## src/rtl/tx_pnpc_fc_arbiter.sv

```systemverilog
// -----------------------------------------------------------------------------
// tx_pnpc_fc_arbiter
//
// Transmit-side flow-control gate and round-robin arbiter for the Posted,
// Non-Posted and Completion TLP queues.
//
// For each of the three types the block holds the link partner's advertised
// header and data credit limits (InitFC / UpdateFC), the credits consumed so
// far and an "infinite" flag per field. A queued head TLP is eligible when
// both credit checks pass and it is at least 3 DW long. Eligible queues are
// granted round-robin, and the granted TLP is streamed out one DW per beat.
//
// Ports
//   clk, rst            clock, asynchronous active-low reset
//   fc_valid/fc_init    credit update strobe; 1 = InitFC, 0 = UpdateFC
//   fc_type             00 P, 01 NP, 11 CPL (10 ignored)
//   fc_hdr/fc_data      advertised header / data credit limits
//   q_valid[2:0]        head TLP present (bit0 P, bit1 NP, bit2 CPL)
//   q_ndw               3 x 11-bit total DW count of the head TLP
//   q_dcred             3 x DATA_CW data credits needed by the head TLP
//   q_dw                3 x DATA_WIDTH first-word-fall-through head DW
//   q_rd[2:0]           pop strobe per queue
//   tx_valid/tx_ready   output beat handshake
//   tx_dw/tx_sop/tx_eop output DW with TLP framing
//   tx_type             type of the TLP in flight
//   credit_ok[2:0]      per-queue eligibility (debug)
// -----------------------------------------------------------------------------
module tx_pnpc_fc_arbiter #(
    parameter int DATA_WIDTH = 32,
    parameter int HDR_CW     = 8,
    parameter int DATA_CW    = 12
) (
    input  logic                    clk,
    input  logic                    rst,
    input  logic                    fc_valid,
    input  logic                    fc_init,
    input  logic [1:0]              fc_type,
    input  logic [HDR_CW-1:0]       fc_hdr,
    input  logic [DATA_CW-1:0]      fc_data,
    input  logic [2:0]              q_valid,
    input  logic [3*11-1:0]         q_ndw,
    input  logic [3*DATA_CW-1:0]    q_dcred,
    input  logic [3*DATA_WIDTH-1:0] q_dw,
    output logic [2:0]              q_rd,
    output logic                    tx_valid,
    input  logic                    tx_ready,
    output logic [DATA_WIDTH-1:0]   tx_dw,
    output logic                    tx_sop,
    output logic                    tx_eop,
    output logic [1:0]              tx_type,
    output logic [2:0]              credit_ok
);

    // Half of the modulo range: a difference at or below this is "not past
    // the limit" under the wrapping credit arithmetic.
    localparam logic [HDR_CW-1:0]  H_HALF = {1'b1, {(HDR_CW-1){1'b0}}};
    localparam logic [DATA_CW-1:0] D_HALF = {1'b1, {(DATA_CW-1){1'b0}}};

    typedef enum logic {S_IDLE, S_STREAM} state_t;

    state_t      r_state, w_next;
    logic [1:0]  r_sel, r_rr, w_gnt;
    logic [10:0] r_rem;
    logic        r_first;
    logic        w_fire, w_beat;
    logic [2:0]  w_try;

    assign w_fire = (r_state == S_IDLE) && (|credit_ok);
    assign w_beat = (r_state == S_STREAM) && tx_ready;

    // Per-type credit state and eligibility.
    for (genvar gi = 0; gi < 3; gi++) begin : g_q
        localparam logic [1:0] TCODE = (gi == 2) ? 2'b11 : 2'(gi);

        logic [HDR_CW-1:0]  r_cl_h, r_cc_h, w_hdiff;
        logic [DATA_CW-1:0] r_cl_d, r_cc_d, w_ddiff, w_dcred;
        logic               r_inf_h, r_inf_d;
        logic               w_upd, w_take, w_hok, w_dok;
        logic [10:0]        w_ndw;

        assign w_ndw   = q_ndw[11*gi +: 11];
        assign w_dcred = q_dcred[DATA_CW*gi +: DATA_CW];
        assign w_upd   = fc_valid && (fc_type == TCODE);
        assign w_take  = w_fire && (w_gnt == 2'(gi));

        assign w_hdiff = r_cl_h - r_cc_h - HDR_CW'(1);
        assign w_ddiff = r_cl_d - r_cc_d - w_dcred;
        assign w_hok   = r_inf_h || (w_hdiff <= H_HALF);
        assign w_dok   = r_inf_d || (w_dcred == '0) || (w_ddiff <= D_HALF);

        assign credit_ok[gi] = q_valid[gi] && w_hok && w_dok && (w_ndw >= 11'd3);

        // Limit updates and consumption touch different registers, so both
        // take effect when they land in the same cycle.
        always_ff @(posedge clk or negedge rst) begin
            if (!rst) begin
                r_cl_h  <= '0;
                r_cl_d  <= '0;
                r_cc_h  <= '0;
                r_cc_d  <= '0;
                r_inf_h <= 1'b0;
                r_inf_d <= 1'b0;
            end else begin
                if (w_upd) begin
                    if (fc_init) begin
                        r_cl_h  <= fc_hdr;
                        r_cl_d  <= fc_data;
                        r_inf_h <= (fc_hdr == '0);
                        r_inf_d <= (fc_data == '0);
                    end else begin
                        if (!r_inf_h) r_cl_h <= fc_hdr;
                        if (!r_inf_d) r_cl_d <= fc_data;
                    end
                end
                if (w_take) begin
                    r_cc_h <= r_cc_h + HDR_CW'(1);
                    r_cc_d <= r_cc_d + w_dcred;
                end
            end
        end
    end

    // First eligible queue at or after the RR pointer. Scanning from the far
    // end lets the nearest candidate win by being assigned last.
    always_comb begin
        w_gnt = 2'd0;
        w_try = 3'd0;
        for (int k = 2; k >= 0; k--) begin
            w_try = {1'b0, r_rr} + 3'(k);
            if (w_try >= 3'd3) w_try = w_try - 3'd3;
            if (credit_ok[w_try[1:0]]) w_gnt = w_try[1:0];
        end
    end

    always_comb begin
        w_next   = r_state;
        tx_valid = 1'b0;
        tx_dw    = '0;
        tx_sop   = 1'b0;
        tx_eop   = 1'b0;
        tx_type  = 2'b00;
        q_rd     = 3'b000;
        case (r_state)
            S_IDLE: begin
                if (w_fire) w_next = S_STREAM;
            end
            S_STREAM: begin
                tx_valid    = 1'b1;
                tx_dw       = q_dw[DATA_WIDTH*int'(r_sel) +: DATA_WIDTH];
                tx_type     = (r_sel == 2'd2) ? 2'b11 : r_sel;
                tx_sop      = r_first;
                tx_eop      = (r_rem == 11'd1);
                q_rd[r_sel] = tx_ready;
                if (tx_ready && (r_rem == 11'd1)) w_next = S_IDLE;
            end
            default: w_next = S_IDLE;
        endcase
    end

    always_ff @(posedge clk or negedge rst) begin
        if (!rst) begin
            r_state <= S_IDLE;
            r_sel   <= 2'd0;
            r_rr    <= 2'd0;
            r_rem   <= 11'd0;
            r_first <= 1'b0;
        end else begin
            r_state <= w_next;
            if (w_fire) begin
                r_sel   <= w_gnt;
                r_rem   <= q_ndw[11*int'(w_gnt) +: 11];
                r_first <= 1'b1;
                r_rr    <= (w_gnt == 2'd2) ? 2'd0 : w_gnt + 2'd1;
            end else if (w_beat) begin
                r_rem   <= r_rem - 11'd1;
                r_first <= 1'b0;
            end
        end
    end

endmodule

```

## config.mk

```make
export PLATFORM = asap7
export DESIGN_NAME = tx_pnpc_fc_arbiter
export DESIGN_NICKNAME = d
export VERILOG_FILES = /design/src/rtl/tx_pnpc_fc_arbiter.sv
export SDC_FILE = /design/constraint.sdc
export NUM_CORES = 1
export LEC_CHECK = 0
export BUFFER_PORTS_ARGS = -buffer_cell BUFx4_ASAP7_75t_R
export CAP_MARGIN = 5
export CORE_MARGIN = 1.2
export CORE_UTILIZATION = 37
export CORNER = TC
export DETAILED_ROUTE_END_ITERATION = 16
export PLACE_DENSITY = 0.57
export REMOVE_ABC_BUFFERS = 1
export SLEW_MARGIN = 40
export SYNTH_ARGS = -nofsm -noshare
export SYNTH_HDL_FRONTEND = slang
export SYNTH_SLANG_ARGS = --single-unit
```

## constraint.sdc

```tcl
# times in ps, capacitances in fF
create_clock -name clk -period 1260 [get_ports clk]
set_input_delay 189 -clock clk [delete_from_list [all_inputs] [get_ports clk]]
set_output_delay 189 -clock clk [all_outputs]
set_load 10 [all_outputs]
```

# [Yosys cells after proc, flatten, opt, wreduce, memory -nomap -nowiden]
# Cells that the tools add are included.
[op_classes] bitwise=2 n_lt_le_gt_ge=17 n_eq_ne=12 addsub=25 reduce_logical=46 shifts=2 mul=1 muxes=41
[ops] op="96-bit by 8-bit indexed part select with 32-bit output" count=1
[ops] op="12-bit two-way mux" count=6
[ops] op="12-bit subtractor" count=6
[ops] op="12-bit zero test" count=4
[ops] op="8-bit two-way mux" count=6
[ops] op="12-bit adder" count=3
[ops] op="12-bit <= comparator (second input constant)" count=3
[ops] op="11-bit by 2-bit >= comparator with 1-bit output (second input constant)" count=3
[ops] op="33-bit by 7-bit indexed part select with 11-bit output" count=1
[ops] op="32-bit two-way mux" count=1
[ops] op="8-bit by 1-bit adder with 8-bit output (second input constant)" count=3
[ops] op="8-bit <= comparator (second input constant)" count=3
[ops] op="8-bit by 1-bit subtractor with 8-bit output (second input constant)" count=3
[ops] op="8-bit subtractor" count=3
[ops] op="11-bit two-way mux" count=2
[ops] op="1-bit logical AND" count=19
[ops] op="2-bit two-way mux" count=9
[ops] op="2-bit AND reduction" count=9
[ops] op="2-bit by 3-bit less-than comparator with 1-bit output (second input constant)" count=4
[ops] op="2-bit inequality test (second input constant)" count=6
[ops] op="11-bit by 1-bit == test with 1-bit output (second input constant)" count=1
[ops] op="1-bit two-way mux" count=11
[ops] op="11-bit by 1-bit subtractor with 11-bit output (second input constant)" count=1
[ops] op="1-bit logical OR" count=9
[ops] op="20 further kinds" count=29
[totals] regBits=143 input_bits=195 wordCells=169 output_inout_bits=43

# [Logic depth before layout (Yosys ltp)]
# Gate-level depths: netlist of the first run.
[depth] word_depth=15 depth_mapped=23 ltp_nobuf=20

# [Worst setup path after synthesis of the first run]
# No wires, ideal clock.
[synth_timing] kind="input port to output port" from="in q_dcred[16]" to="out credit_ok[1]" arrival_time_ps=589.2 n_path_buf=1 path_stages=11 required_ps=1071.0 slack_ps=481.8 path_cell_list="INVx1 > FAx1 > XNOR2x1 > AO221x1 > AO21x1 > OA211x2 > XNOR2x2 > OR5x1 > AOI211x1 > AO21x1 > BUFx6f"
[synth_via] elab_chain_len=5 word_cells_on_any_way=7 cone_classes="add/sub: 1; order compare: 1; reduce/logical: 5"
[synth_lines] element="start, declared" line_no="42" text="input logic [3*DATA_CW-1:0] q_dcred,"
[synth_lines] element="12-bit subtractor / 12-bit zero test (equally long branches)" line_no="87, 89"
[synth_lines] element="12-bit <= comparator / 1-bit logical OR (equally long branches)" line_no="89" text="assign w_dok = r_inf_d || (w_dcred == '0) || (w_ddiff <= D_HALF);"
[synth_lines] element="1-bit logical OR (*)" line_no="89"
[synth_lines] element="1-bit logical AND (*) (2 in series)" line_no="91" text="assign credit_ok[gi] = q_valid[gi] && w_hok && w_dok && (w_ndw >= 11'd3);"
[synth_lines] element="end, declared" line_no="51" text="output logic [2:0] credit_ok"
# Every way passes the cells marked *; elsewhere a longest branch is shown, timed or not.

# [Final worst setup path of the first run]
[layout_timing] from="reg g_q[1].r_cc_h[0]" to="out credit_ok[1]"
[layout_via] elab_chain_len=7
[layout_lines] element="start, declared" line_no="75" text="logic [HDR_CW-1:0] r_cl_h, r_cc_h, w_hdiff;"
[layout_lines] element="start signal, assigned" line_no="116" text="r_cc_h <= r_cc_h + HDR_CW'(1);"
[layout_lines] element="8-bit subtractor" line_no="86" text="assign w_hdiff = r_cl_h - r_cc_h - HDR_CW'(1);"
[layout_lines] element="8-bit by 1-bit subtractor with 8-bit output" line_no="86"
[layout_lines] element="8-bit <= comparator" line_no="88" text="assign w_hok = r_inf_h || (w_hdiff <= H_HALF);"
[layout_lines] element="1-bit logical OR" line_no="88"
[layout_lines] element="1-bit logical AND (3 in series)" line_no="91"
# No other way between the ends.

==> flow_metrics.py, run 1 <==
metrics = {
    "outcome": {
        "outcome": "finished clean",
    },
    "routing": {
        "vias": 13800,
        "drtIter0Drc": 317,
        "routedWlPerCell_um": 2.39,
        "drtAntennaViolNets": 0,
        "drt-pass1-iter-count": 3,
        "route.detailed.drc": 0,
        "routed_via_density": 7.27,
        "drt_wl_total_um": 4520,
    },
    "sta": {
        "setup-tns-final_ps": 0,
        "fin_crit_ps": 900,
        "fin_skew_ps": 10.4,
        "grt_setup_unrepaired": "no",
        "relSlewSlack_pct": 46.8,
        "fmax_mhz": 1110,
        "hold_violations": 0,
        "slew_violations": 0,
        "setup_viol": 0,
        "period_share_pct": 71.4,
        "worst_pin_slew_ps": 170,
    },
    "clock_tree": {
        "cts_resized": 0,
        "htree_levels": 4,
        "post-cts-setup-buffers": 0,
        "clk_latency_ps": 83,
        "hold_buffers": 0,
        "cts_sinks": 142,
        "cts-buffers-inserted": 17,
        "clockBufferDepth": 2,
        "clk_pin_slew_ps": 13,
        "cts_root_buf": "BUFx8",
        "cts_tree": "built",
    },
    "critical_path": {
        "critPathMaxFanout": 9,
        "worst-path-buf-inv": 4,
        "crit_top_cell": "FAx1",
        "cp_top_family": "adder cells",
        "critical_path_required_ps": 1071,
        "rrSetupSlack_ps": 419,
        "cp.arrival_ps": 711,
        "path_class": "reg2out",
        "start_kind": "flip-flop",
        "cp-end-kind": "primary output",
        "worstPathCellList": "INVx1 > OR2x2 > MAJx2 > FAx1 > FAx1 > FAx1 > INVx1 > FAx1 > INVx1 > FAx1 > OR5x1 > OA211x2 > OR3x1 > OR5x1 > AOI211x1 > AO21x1 > BUFx4",
        "slowest_stage": "DFFASRHQNx1",
        "max_stage_delay_ps": 86,
    },
    "placed_design": {
        "io_buffers": 237,
        "finalWeightedCongestion": 0.561,
        "dp.cells": 1856,
        "dpl.hpwl_um": 3650,
    },
    "die": {
        "chipWidth_um": 24.6,
        "core-area_um2": 483,
        "pin_count": 238,
        "fp.dieArea_um2": 603,
        "start_util_pct": 37.6,
        "fp-row-count": 81,
        "die_h_um": 24.6,
    },
    "synthesis": {
        "async_flop_share_pct": 100,
        "netlist_instances": 1357,
        "synthTopCellsByCount": "168 x INVx1, 142 x DFFASRHQNx1, 123 x AO21x1, 119 x AND2x2, 89 x XNOR2x2",
        "synth_flop_cell": "DFFASRHQNx1",
        "synth_area_leaders": "DFFASRHQNx1 30%, XNOR2x2 7.9%, FAx1 7.3%, AO21x1 5.9%, AND2x2 5.7%",
        "syn_area_per_cell_um2": 0.134,
        "synth_seq_cells": 142,
        "synth_area_um2": 182,
        "synth_cell_types": 43,
        "seq_area_frac_synth_pct": 29.6,
        "yosysMostFrequentCell": "INVx1",
        "yosys_warnings": 1,
        "yosysTopAreaCellShare_pct": 29.6,
        "synth_area_leader_cell": "DFFASRHQNx1",
    },
    "power": {
        "powerDensity_mw_per_mm2": 5160,
        "vdd.ir_drop.worst_mv": 3.43,
        "cellLeakagePower_nw": 167,
    },
    "layout": {
        "area.growth.synth_to_final_pct": 22.5,
        "nets": 1977,
        "drive_gt1_share_pct": 41.0,
        "fin_cells": 1892,
        "antennaDiodeCount": 0,
        "utilization_pct": 46.1,
    },
    "grt": {
        "grt_use_m4_pct": 2.74,
        "overflow": 0,
        "global_route.usage.m2_pct": 22.1,
        "busiest_layer": "M2",
        "grt_use_m3_pct": 17.2,
        "grt_use_total_pct": 9.03,
        "grt_max_degree": 59,
        "grt_pass1_vias": 12600,
        "grt_pass1_wl_um": 7050,
    },
    "worst_hold_path": {
        "hold_path_class": "reg2reg",
    },
    "job": {
        "drv_cap": 0,
    },
}
[final cells by class]
cell class	instances	area [µm²]
sequential	142	53.8
inverter	172	7.65
fill	2463	261
timing repair buffer	256	26.9
clock inverter	12	1.84
tie	142	6.21
tap	162	4.72
multi-input combinational	986	116
clock buffer	20	5.79
[through the flow]
step | power [mW] | instance area (µm²) | worst slack [ps] | hold WS [ps]
floorplan | 0.849 | 183 | 354 | 56.1
CTS | 1.15 | 222 | 356 | 58.3
global placement | 0.973 | 213 | 336 | 58.9
detailed placement | 0.977 | 214 | 368 | 58.6
global route | 1.19 | 223 | 330 | 60.6
finish | 1.15 | 223 | 360 | 57.5
[sequential cells by signal, summed over array words and instances (netlist names)]
register     cells
g_q.r_cc_h      24
g_q.r_cl_d      36
r_state          1
r_sel            1
g_q.r_cc_d      36
g_q.r_cl_h      24
r_first          1
g_q.r_inf_d      3
g_q.r_inf_h      3
r_rr             2
r_rem           11
[worst reg2reg max path: stages (launching register included)]
cell and delay [ps]:
DFFASRHQNx1 86, INVx1 22, OR2x2 29, MAJx2 30
FAx1 28, FAx1 33, FAx1 30, INVx1 19
FAx1 23, INVx1 18, FAx1 44, OR5x1 41
OA211x2 39, OR3x1 43, OR5x1 44, AOI211x1 24
AOI211x1 34, AO21x1 75, NAND2x1 101, AO221x1 58
[final timing paths]
| kind | startpoint | depth (start not counted) | to |
|---|---|---|---|
| worst max-delay path | g_q[1].r_cc_h[0] | 17 | credit_ok[1] |
| worst min-delay path | r_first | 1 | r_first |
| worst max register to register | g_q[1].r_cc_h[0] | 19 | r_rem[1] |
| worst min register to register | r_first | 1 | r_first |
| max in group asynchronous | rst | 5 | r_rr[0] |
| min in group asynchronous | rst | 1 | g_q[2].r_cc_h[5] |
[cells in the final DEF (no fill, tap or decap), types with 5 or more instances in the layout]
master and instances:
BUFx4 237, OA21x2 62, OR2x2 25, AND2x2 119, AOI211x1 8, NOR2x1 72
NAND2x1 68, DFFASRHQNx1 142, XNOR2x2 89, BUFx2 5, OA211x2 21, OA22x2 7
TIEHIx1 142, AND3x1 35, XOR2x2 32, BUFx3 7, AND5x1 6, AO22x1 37
AO21x1 123, MAJx2 50, OAI21x1 22, NAND3x1 6, OR3x1 23, INVx1 167
AO32x1 11, OR4x1 30, AND4x1 8, XNOR2x1 12, BUFx16f 20, AO221x1 14
FAx1 65, AOI21x1 9, OR5x1 15
[kinds of logic after synthesis]
kind of cell,synth area share [%]
simple gates,20.9
compound gates,20.0
buf+inv,6.73
flops,29.6
xor+xnor,11.8
fa+ha+maj,10.9
other cells,0.0241
[power by group]
| part | internal [mW] | total (mW) | switching, mW |
|---|---|---|---|
| combinational | 0.381 | 0.779 | 0.398 |
| clock | 0.103 | 0.170 | 0.0679 |
| sequential | 0.159 | 0.198 | 0.0397 |
[per-layer routing]
| layer | vias to the layer above | share of wire [%] | routed length (µm) |
|---|---|---|---|
| M7 | - | 0 | 0 |
| M6 | 0 | 0 | 0 |
| M5 | 0 | 3.4 | 152 |
| M4 | 136 | 10 | 467 |
| M3 | 825 | 46 | 2100 |
| M2 | 7796 | 40 | 1800 |
| M1 | 5004 | - | - |
Note: power is estimated with default switching activity, not from simulation.
==> run 2: changes to the inputs <==
==> constraint.sdc (replaced) <==
# times in ps, capacitances in fF
create_clock -name clk -period 910 [get_ports clk]
set_input_delay 136.5 -clock clk [delete_from_list [all_inputs] [get_ports clk]]
set_output_delay 136.5 -clock clk [all_outputs]
set_load 10 [all_outputs]
==> run 2 against run 1 <==
Sequential power increased by 39%. Combinational power increased by 39%. Wire length increased by 2.7%. Clock power is 40% higher. Worst hold slack better by 1.4 ps. Die area did not move. Global-route usage grew 0.20 points. Register-to-register slack worse by 320 ps. Utilization grew 0.057 points. Count of clock-buffer cells in the layout did not move. Critical endpoint unchanged. Largest cell class unchanged.
==> flow_metrics.py, run 2 (synthesized netlist as in run 1, its figures left out) <==
metrics = {
    "outcome": {
        "outcome": "finished clean",
    },
    "power": {
        "cellLeakagePower_nw": 167,
        "vdd.ir_drop.worst_mv": 4.47,
        "power.share.clock_pct": 14.9,
        "p_seq_share_pct": 17.3,
        "p_comb_share_pct": 67.8,
        "p_sw_mw": 0.704,
        "p_sw_share_pct": 44.1,
        "p_int_mw": 0.893,
        "powerDensity_mw_per_mm2": 7170,
    },
    "clock_tree": {
        "cts_resized": 0,
        "cts-buffers-inserted": 17,
        "cts_sinks": 142,
        "cts_tree": "built",
        "post-cts-setup-buffers": 0,
        "clk_pin_slew_ps": 14,
        "htree_levels": 4,
        "cts_root_buf": "BUFx8",
        "hold_buffers": 0,
        "clockBufferDepth": 2,
        "clk_latency_ps": 85,
    },
    "die": {
        "core-area_um2": 483,
        "die_h_um": 24.6,
        "start_util_pct": 37.6,
        "fp.dieArea_um2": 603,
        "chipWidth_um": 24.6,
        "fp-row-count": 81,
        "pin_count": 238,
    },
    "layout": {
        "fin_area_um2": 223,
        "final.fill_count": 2519,
        "layout_common_cells": "237 x BUFx4, 167 x INVx1, 142 x DFFASRHQNx1, 142 x TIEHIx1, 123 x AO21x1",
        "seq_area_um2": 53.8,
        "area.growth.synth_to_final_pct": 22.6,
        "antennaDiodeCount": 0,
        "drive_gt1_share_pct": 41.0,
        "nets": 1978,
        "largestRegisters": "g_q.r_cc_d (36), g_q.r_cl_d (36)",
        "final_common_cell": "BUFx4",
        "multiInputGateArea_um2": 116,
    },
    "critical_path": {
        "critPathMaxFanout": 9,
        "path_class": "reg2out",
        "slowest_stage": "DFFASRHQNx1",
        "rr_worst_depth": 20,
        "cp.arrival_ps": 722,
        "rrSetupSlack_ps": 102,
        "worstPathCellList": "INVx1 > OR2x2 > MAJx2 > FAx1 > FAx1 > FAx1 > INVx1 > FAx1 > INVx1 > FAx1 > OR5x1 > OA211x2 > OR3x1 > OR5x1 > AOI211x1 > AO21x1 > BUFx4",
        "cp-end-kind": "primary output",
        "critical_path_required_ps": 774,
        "start_kind": "flip-flop",
        "crit_top_cell": "FAx1",
        "max_stage_delay_ps": 87,
    },
    "placed_design": {
        "placed_area_um2": 214,
        "finalWeightedCongestion": 0.570,
        "io_buffers": 237,
        "dpl.hpwl_um": 3740,
    },
    "sta": {
        "fin_crit_ps": 858,
        "grt_setup_unrepaired": "no",
        "relSlewSlack_pct": 46.2,
        "setup_viol": 0,
        "slew_violations": 0,
        "period_share_pct": 94.3,
        "setup-tns-final_ps": 0,
        "worst_pin_slew_ps": 172,
        "fmax_mhz": 1170,
        "hold_violations": 0,
        "fin_skew_ps": 11.7,
    },
    "grt": {
        "grt_pass1_wl_um": 7080,
        "grt_use_total_pct": 9.23,
        "grt_pass1_vias": 12600,
        "grt_max_degree": 112,
        "overflow": 0,
    },
    "routing": {
        "drtIter0Drc": 277,
        "drtAntennaViolNets": 0,
        "routed_via_density": 7.25,
        "route.detailed.drc": 0,
        "m2_length_um": 1820,
        "drt-pass1-iter-count": 4,
        "routedWlPerCell_um": 2.45,
        "wl_m4_um": 442,
        "vias": 13700,
        "wl_m3_um": 2240,
        "drt_wl_total_um": 4650,
    },
    "worst_hold_path": {
        "hold_path_class": "reg2reg",
        "whs_path_depth": 1,
    },
    "job": {
        "drv_cap": 0,
    },
}
## run 2: path summary, 6_finish.rpt
kind / endpoint / from
setup / recovery: credit_ok[1] / g_q[1].r_cc_h[0]
setup reg to reg: g_q[2].r_cc_h[2] / g_q[1].r_cc_h[0]
min in group asynchronous: g_q[2].r_cc_h[1] / rst
max in group asynchronous: g_q[1].r_cc_d[10] / rst
hold reg to reg: r_first / r_first
hold / removal: r_first / r_first
## run 2: power by group through the flow
stage	Combinational [mW]	Clock [mW]	Sequential, mW
after global routing	1.13	0.247	0.280
after detailed placement	1.08	0	0.280
after CTS	1.08	0.241	0.277
after floorplan	0.899	0	0.277
final	1.08	0.238	0.276
after global placement	1.06	0	0.288
## run 2: cell type report
cell class                      instances  area share [%]
Clock buffer                           20            2.58
Sequential cell                       142            24.2
Tap cell                              162            2.12
Clock inverter                         12           0.929
Multi-Input combinational cell        986            51.9
Timing Repair Buffer                  257            12.1
Inverter                              172            3.44
Tie cell                              142            2.79
## run 2: routing by layer
layer | share of wire, % | global-route usage, % | up-vias
M7 | 0 | 0 | -
M2 | 39 | 21.6 | 7822
M1 | - | - | 5006
M3 | 48 | 18.2 | 761
M6 | 0 | 0 | 0
M5 | 3.1 | 2.30 | 2
M4 | 9.5 | 3.15 | 142
## run 2: worst max-delay path: cells and delay by family (launching register included)
family	cells	cell delay [ps]
compound gates	3	97
buf+inv	4	100
simple gates	4	157
fa+ha+maj	6	188
flops	1	87
## run 2: stage by stage
step	hold slack, ps	util [%]	setup slack [ps]	instances	total power [mW]
after floorplan	56.1	-	56.3	1442	1.18
after global placement	58.1	44.1	85.1	1848	1.35
after detailed placement	58.8	44.3	86.8	1857	1.36
after CTS	58.5	45.9	49.2	1889	1.60
after global routing	60.4	46.1	18.0	1893	1.65
final	59.0	46.1	51.7	1893	1.60
==> run 3: changes to the inputs <==
--- a/config.mk
+++ b/config.mk
@@ -8,10 +8,10 @@
 export BUFFER_PORTS_ARGS = -buffer_cell BUFx4_ASAP7_75t_R
 export CAP_MARGIN = 5
 export CORE_MARGIN = 1.2
-export CORE_UTILIZATION = 37
+export CORE_UTILIZATION = 40
 export CORNER = TC
 export DETAILED_ROUTE_END_ITERATION = 16
-export PLACE_DENSITY = 0.57
+export PLACE_DENSITY = 0.61
 export REMOVE_ABC_BUFFERS = 1
 export SLEW_MARGIN = 40
 export SYNTH_ARGS = -nofsm -noshare
==> run 3 against run 2 <==
Utilization increased by 3.2 points. Critical path depth unchanged. Final cell count decreased by 0.26%. Clock power decreased by 26%. Largest cell class unchanged. Critical endpoint unchanged. Clock skew decreased by 4.0 ps. Sequential share of layout area increased by 0.27 points. Largest power group unchanged. Worst hold slack got worse by 3.5 ps. Worst setup slack got worse by 2.4 ps. First-iteration DRC count increased by 3.2%. Total power decreased by 4.1%. Maximum frequency decreased by 0.27%. Wire length decreased by 2.3%.
==> flow_metrics.py, run 3 (synthesized netlist as in run 1, its figures left out) <==
metrics = {
    "clock_tree": {
        "cts_resized": 0,
        "hold_buffers": 0,
        "clk_pin_slew_ps": 16,
        "post-cts-setup-buffers": 0,
        "clockBufferDepth": 2,
        "htree_levels": 4,
        "cts-buffers-inserted": 17,
        "cts_root_buf": "BUFx4",
        "clk_latency_ps": 89,
        "cts_sinks": 142,
        "cts_tree": "built",
    },
    "power": {
        "p_total_mw": 1.53,
        "cellLeakagePower_nw": 164,
        "vdd.ir_drop.worst_mv": 3.24,
        "powerDensity_mw_per_mm2": 6950,
    },
    "routing": {
        "drtIter0Drc": 286,
        "routedWlPerCell_um": 2.40,
        "routed_via_density": 7.24,
        "drt-pass1-iter-count": 4,
        "drtAntennaViolNets": 0,
        "route.detailed.drc": 0,
        "drt_wl_total_um": 4540,
        "vias": 13700,
    },
    "grt": {
        "grt_pass1_vias": 12600,
        "overflow": 0,
        "grt_use_m4_pct": 3.01,
        "global_route.usage.m2_pct": 23.0,
        "grt_pass1_wl_um": 6940,
        "grt_use_total_pct": 9.63,
        "busiest_layer": "M2",
        "grt_use_m3_pct": 19.1,
        "grt_max_degree": 40,
    },
    "die": {
        "fp.dieArea_um2": 562,
        "die_h_um": 23.7,
        "core-area_um2": 447,
        "start_util_pct": 40.7,
        "chipWidth_um": 23.7,
        "fp-row-count": 78,
        "pin_count": 238,
    },
    "sta": {
        "period_share_pct": 94.6,
        "setup-tns-final_ps": 0,
        "fmax_mhz": 1160,
        "hold_violations": 0,
        "fin_crit_ps": 861,
        "slew_violations": 0,
        "worst_pin_slew_ps": 159,
        "grt_setup_unrepaired": "no",
        "fin_skew_ps": 7.67,
        "setup_viol": 0,
        "relSlewSlack_pct": 50.2,
    },
    "layout": {
        "fin_cells": 1888,
        "area.growth.synth_to_final_pct": 21.3,
        "largestRegisters": "g_q.r_cc_d (36), g_q.r_cl_d (36)",
        "final_common_cell": "BUFx4",
        "drive_gt1_share_pct": 41.1,
        "fin_area_um2": 220,
        "utilization_pct": 49.3,
        "layout_common_cells": "238 x BUFx4, 166 x INVx1, 142 x DFFASRHQNx1, 142 x TIEHIx1, 123 x AO21x1",
        "antennaDiodeCount": 0,
        "nets": 1980,
    },
    "critical_path": {
        "start_kind": "flip-flop",
        "cp.arrival_ps": 724,
        "max_stage_delay_ps": 87,
        "reg2reg_from": "g_q[1].r_cc_h[0]",
        "critPathMaxFanout": 9,
        "critical_path_required_ps": 774,
        "crit_top_cell": "FAx1",
        "worstPathCellList": "INVx1 > OR2x2 > MAJx2 > FAx1 > FAx1 > FAx1 > INVx1 > FAx1 > INVx1 > FAx1 > OR5x1 > OA211x2 > OR3x1 > OR5x1 > AOI211x1 > AO21x1 > BUFx4",
        "cp-end-kind": "primary output",
        "worst-path-buf-inv": 4,
        "slowest_stage": "DFFASRHQNx1",
        "cp_top_family": "adder cells",
        "crit_path_start": "g_q[1].r_cc_h[0]",
        "path_class": "reg2out",
    },
    "placed_design": {
        "finalWeightedCongestion": 0.579,
        "dp.cells": 1850,
        "placed_area_um2": 215,
        "dpl.hpwl_um": 3700,
        "io_buffers": 237,
    },
    "job": {
        "drv_cap": 0,
    },
    "worst_hold_path": {
        "hold_path_class": "in2async",
    },
    "outcome": {
        "outcome": "finished clean",
    },
}
-- run 3: cell count changes in the layout (fill, tap and decap cells not counted), sizes merged --
cell,before,now
CKINVDC,4,2
INV,180,183
-- run 3: per-layer routing --
metal / vias to the layer above / wire length [µm]
M3: 740 / 2180
M5: 0 / 135
M6: 0 / 0
M2: 7803 / 1750
M7: - / 0
M4: 125 / 472
M1: 5009 / -
-- run 3: path summary, 6_finish.rpt --
path	endpoint	slack [ps]	cells after the start
worst min-delay path	g_q[2].r_cl_h[1]	55	1
min in group clk	r_first	57	1
worst max register to register	g_q[2].r_cc_h[2]	104	20
max in group asynchronous	r_rem[8]	706	4
worst min register to register	r_first	57	1
worst max-delay path	credit_ok[1]	49	17
-- run 3: worst register-to-register path, stage delays in order, from the launching register on --
cell and delay (ps):
DFFASRHQNx1 87, INVx1 22, OR2x2 28, MAJx2 30
FAx1 29, FAx1 33, FAx1 29, INVx1 19
FAx1 24, INVx1 18, FAx1 46, OR5x1 42
OA211x2 39, OR3x1 44, OR5x1 44, AOI211x1 22
AO21x1 36, OAI21x1 47, AND2x2 68, AND3x1 51
XNOR2x2 31
-- run 3: final cells by class --
type	instances	area [µm²]
Clock buffer	18	3.57
Clock inverter	13	1.72
Fill cell	2329	227
Inverter	172	7.67
Multi-Input combinational cell	986	116
Sequential cell	142	53.8
Tap cell	156	4.55
Tie cell	142	6.21
Timing Repair Buffer	259	27.2
-- run 3: per-stage QoR --
step | worst slack, ps | hold slack [ps]
floorplan | 56.3 | 56.1
global placement | 95.9 | 57.4
detailed placement | 84.5 | 58.5
CTS | 39.8 | 50.7
global route | 13.3 | 49.4
finish | 49.3 | 55.5
-- run 3: power by group --
part           leakage (nW)  internal, mW  switching, mW
clock network          6.93        0.0898         0.0850
logic                   132         0.531          0.552
registers              25.0         0.219         0.0549
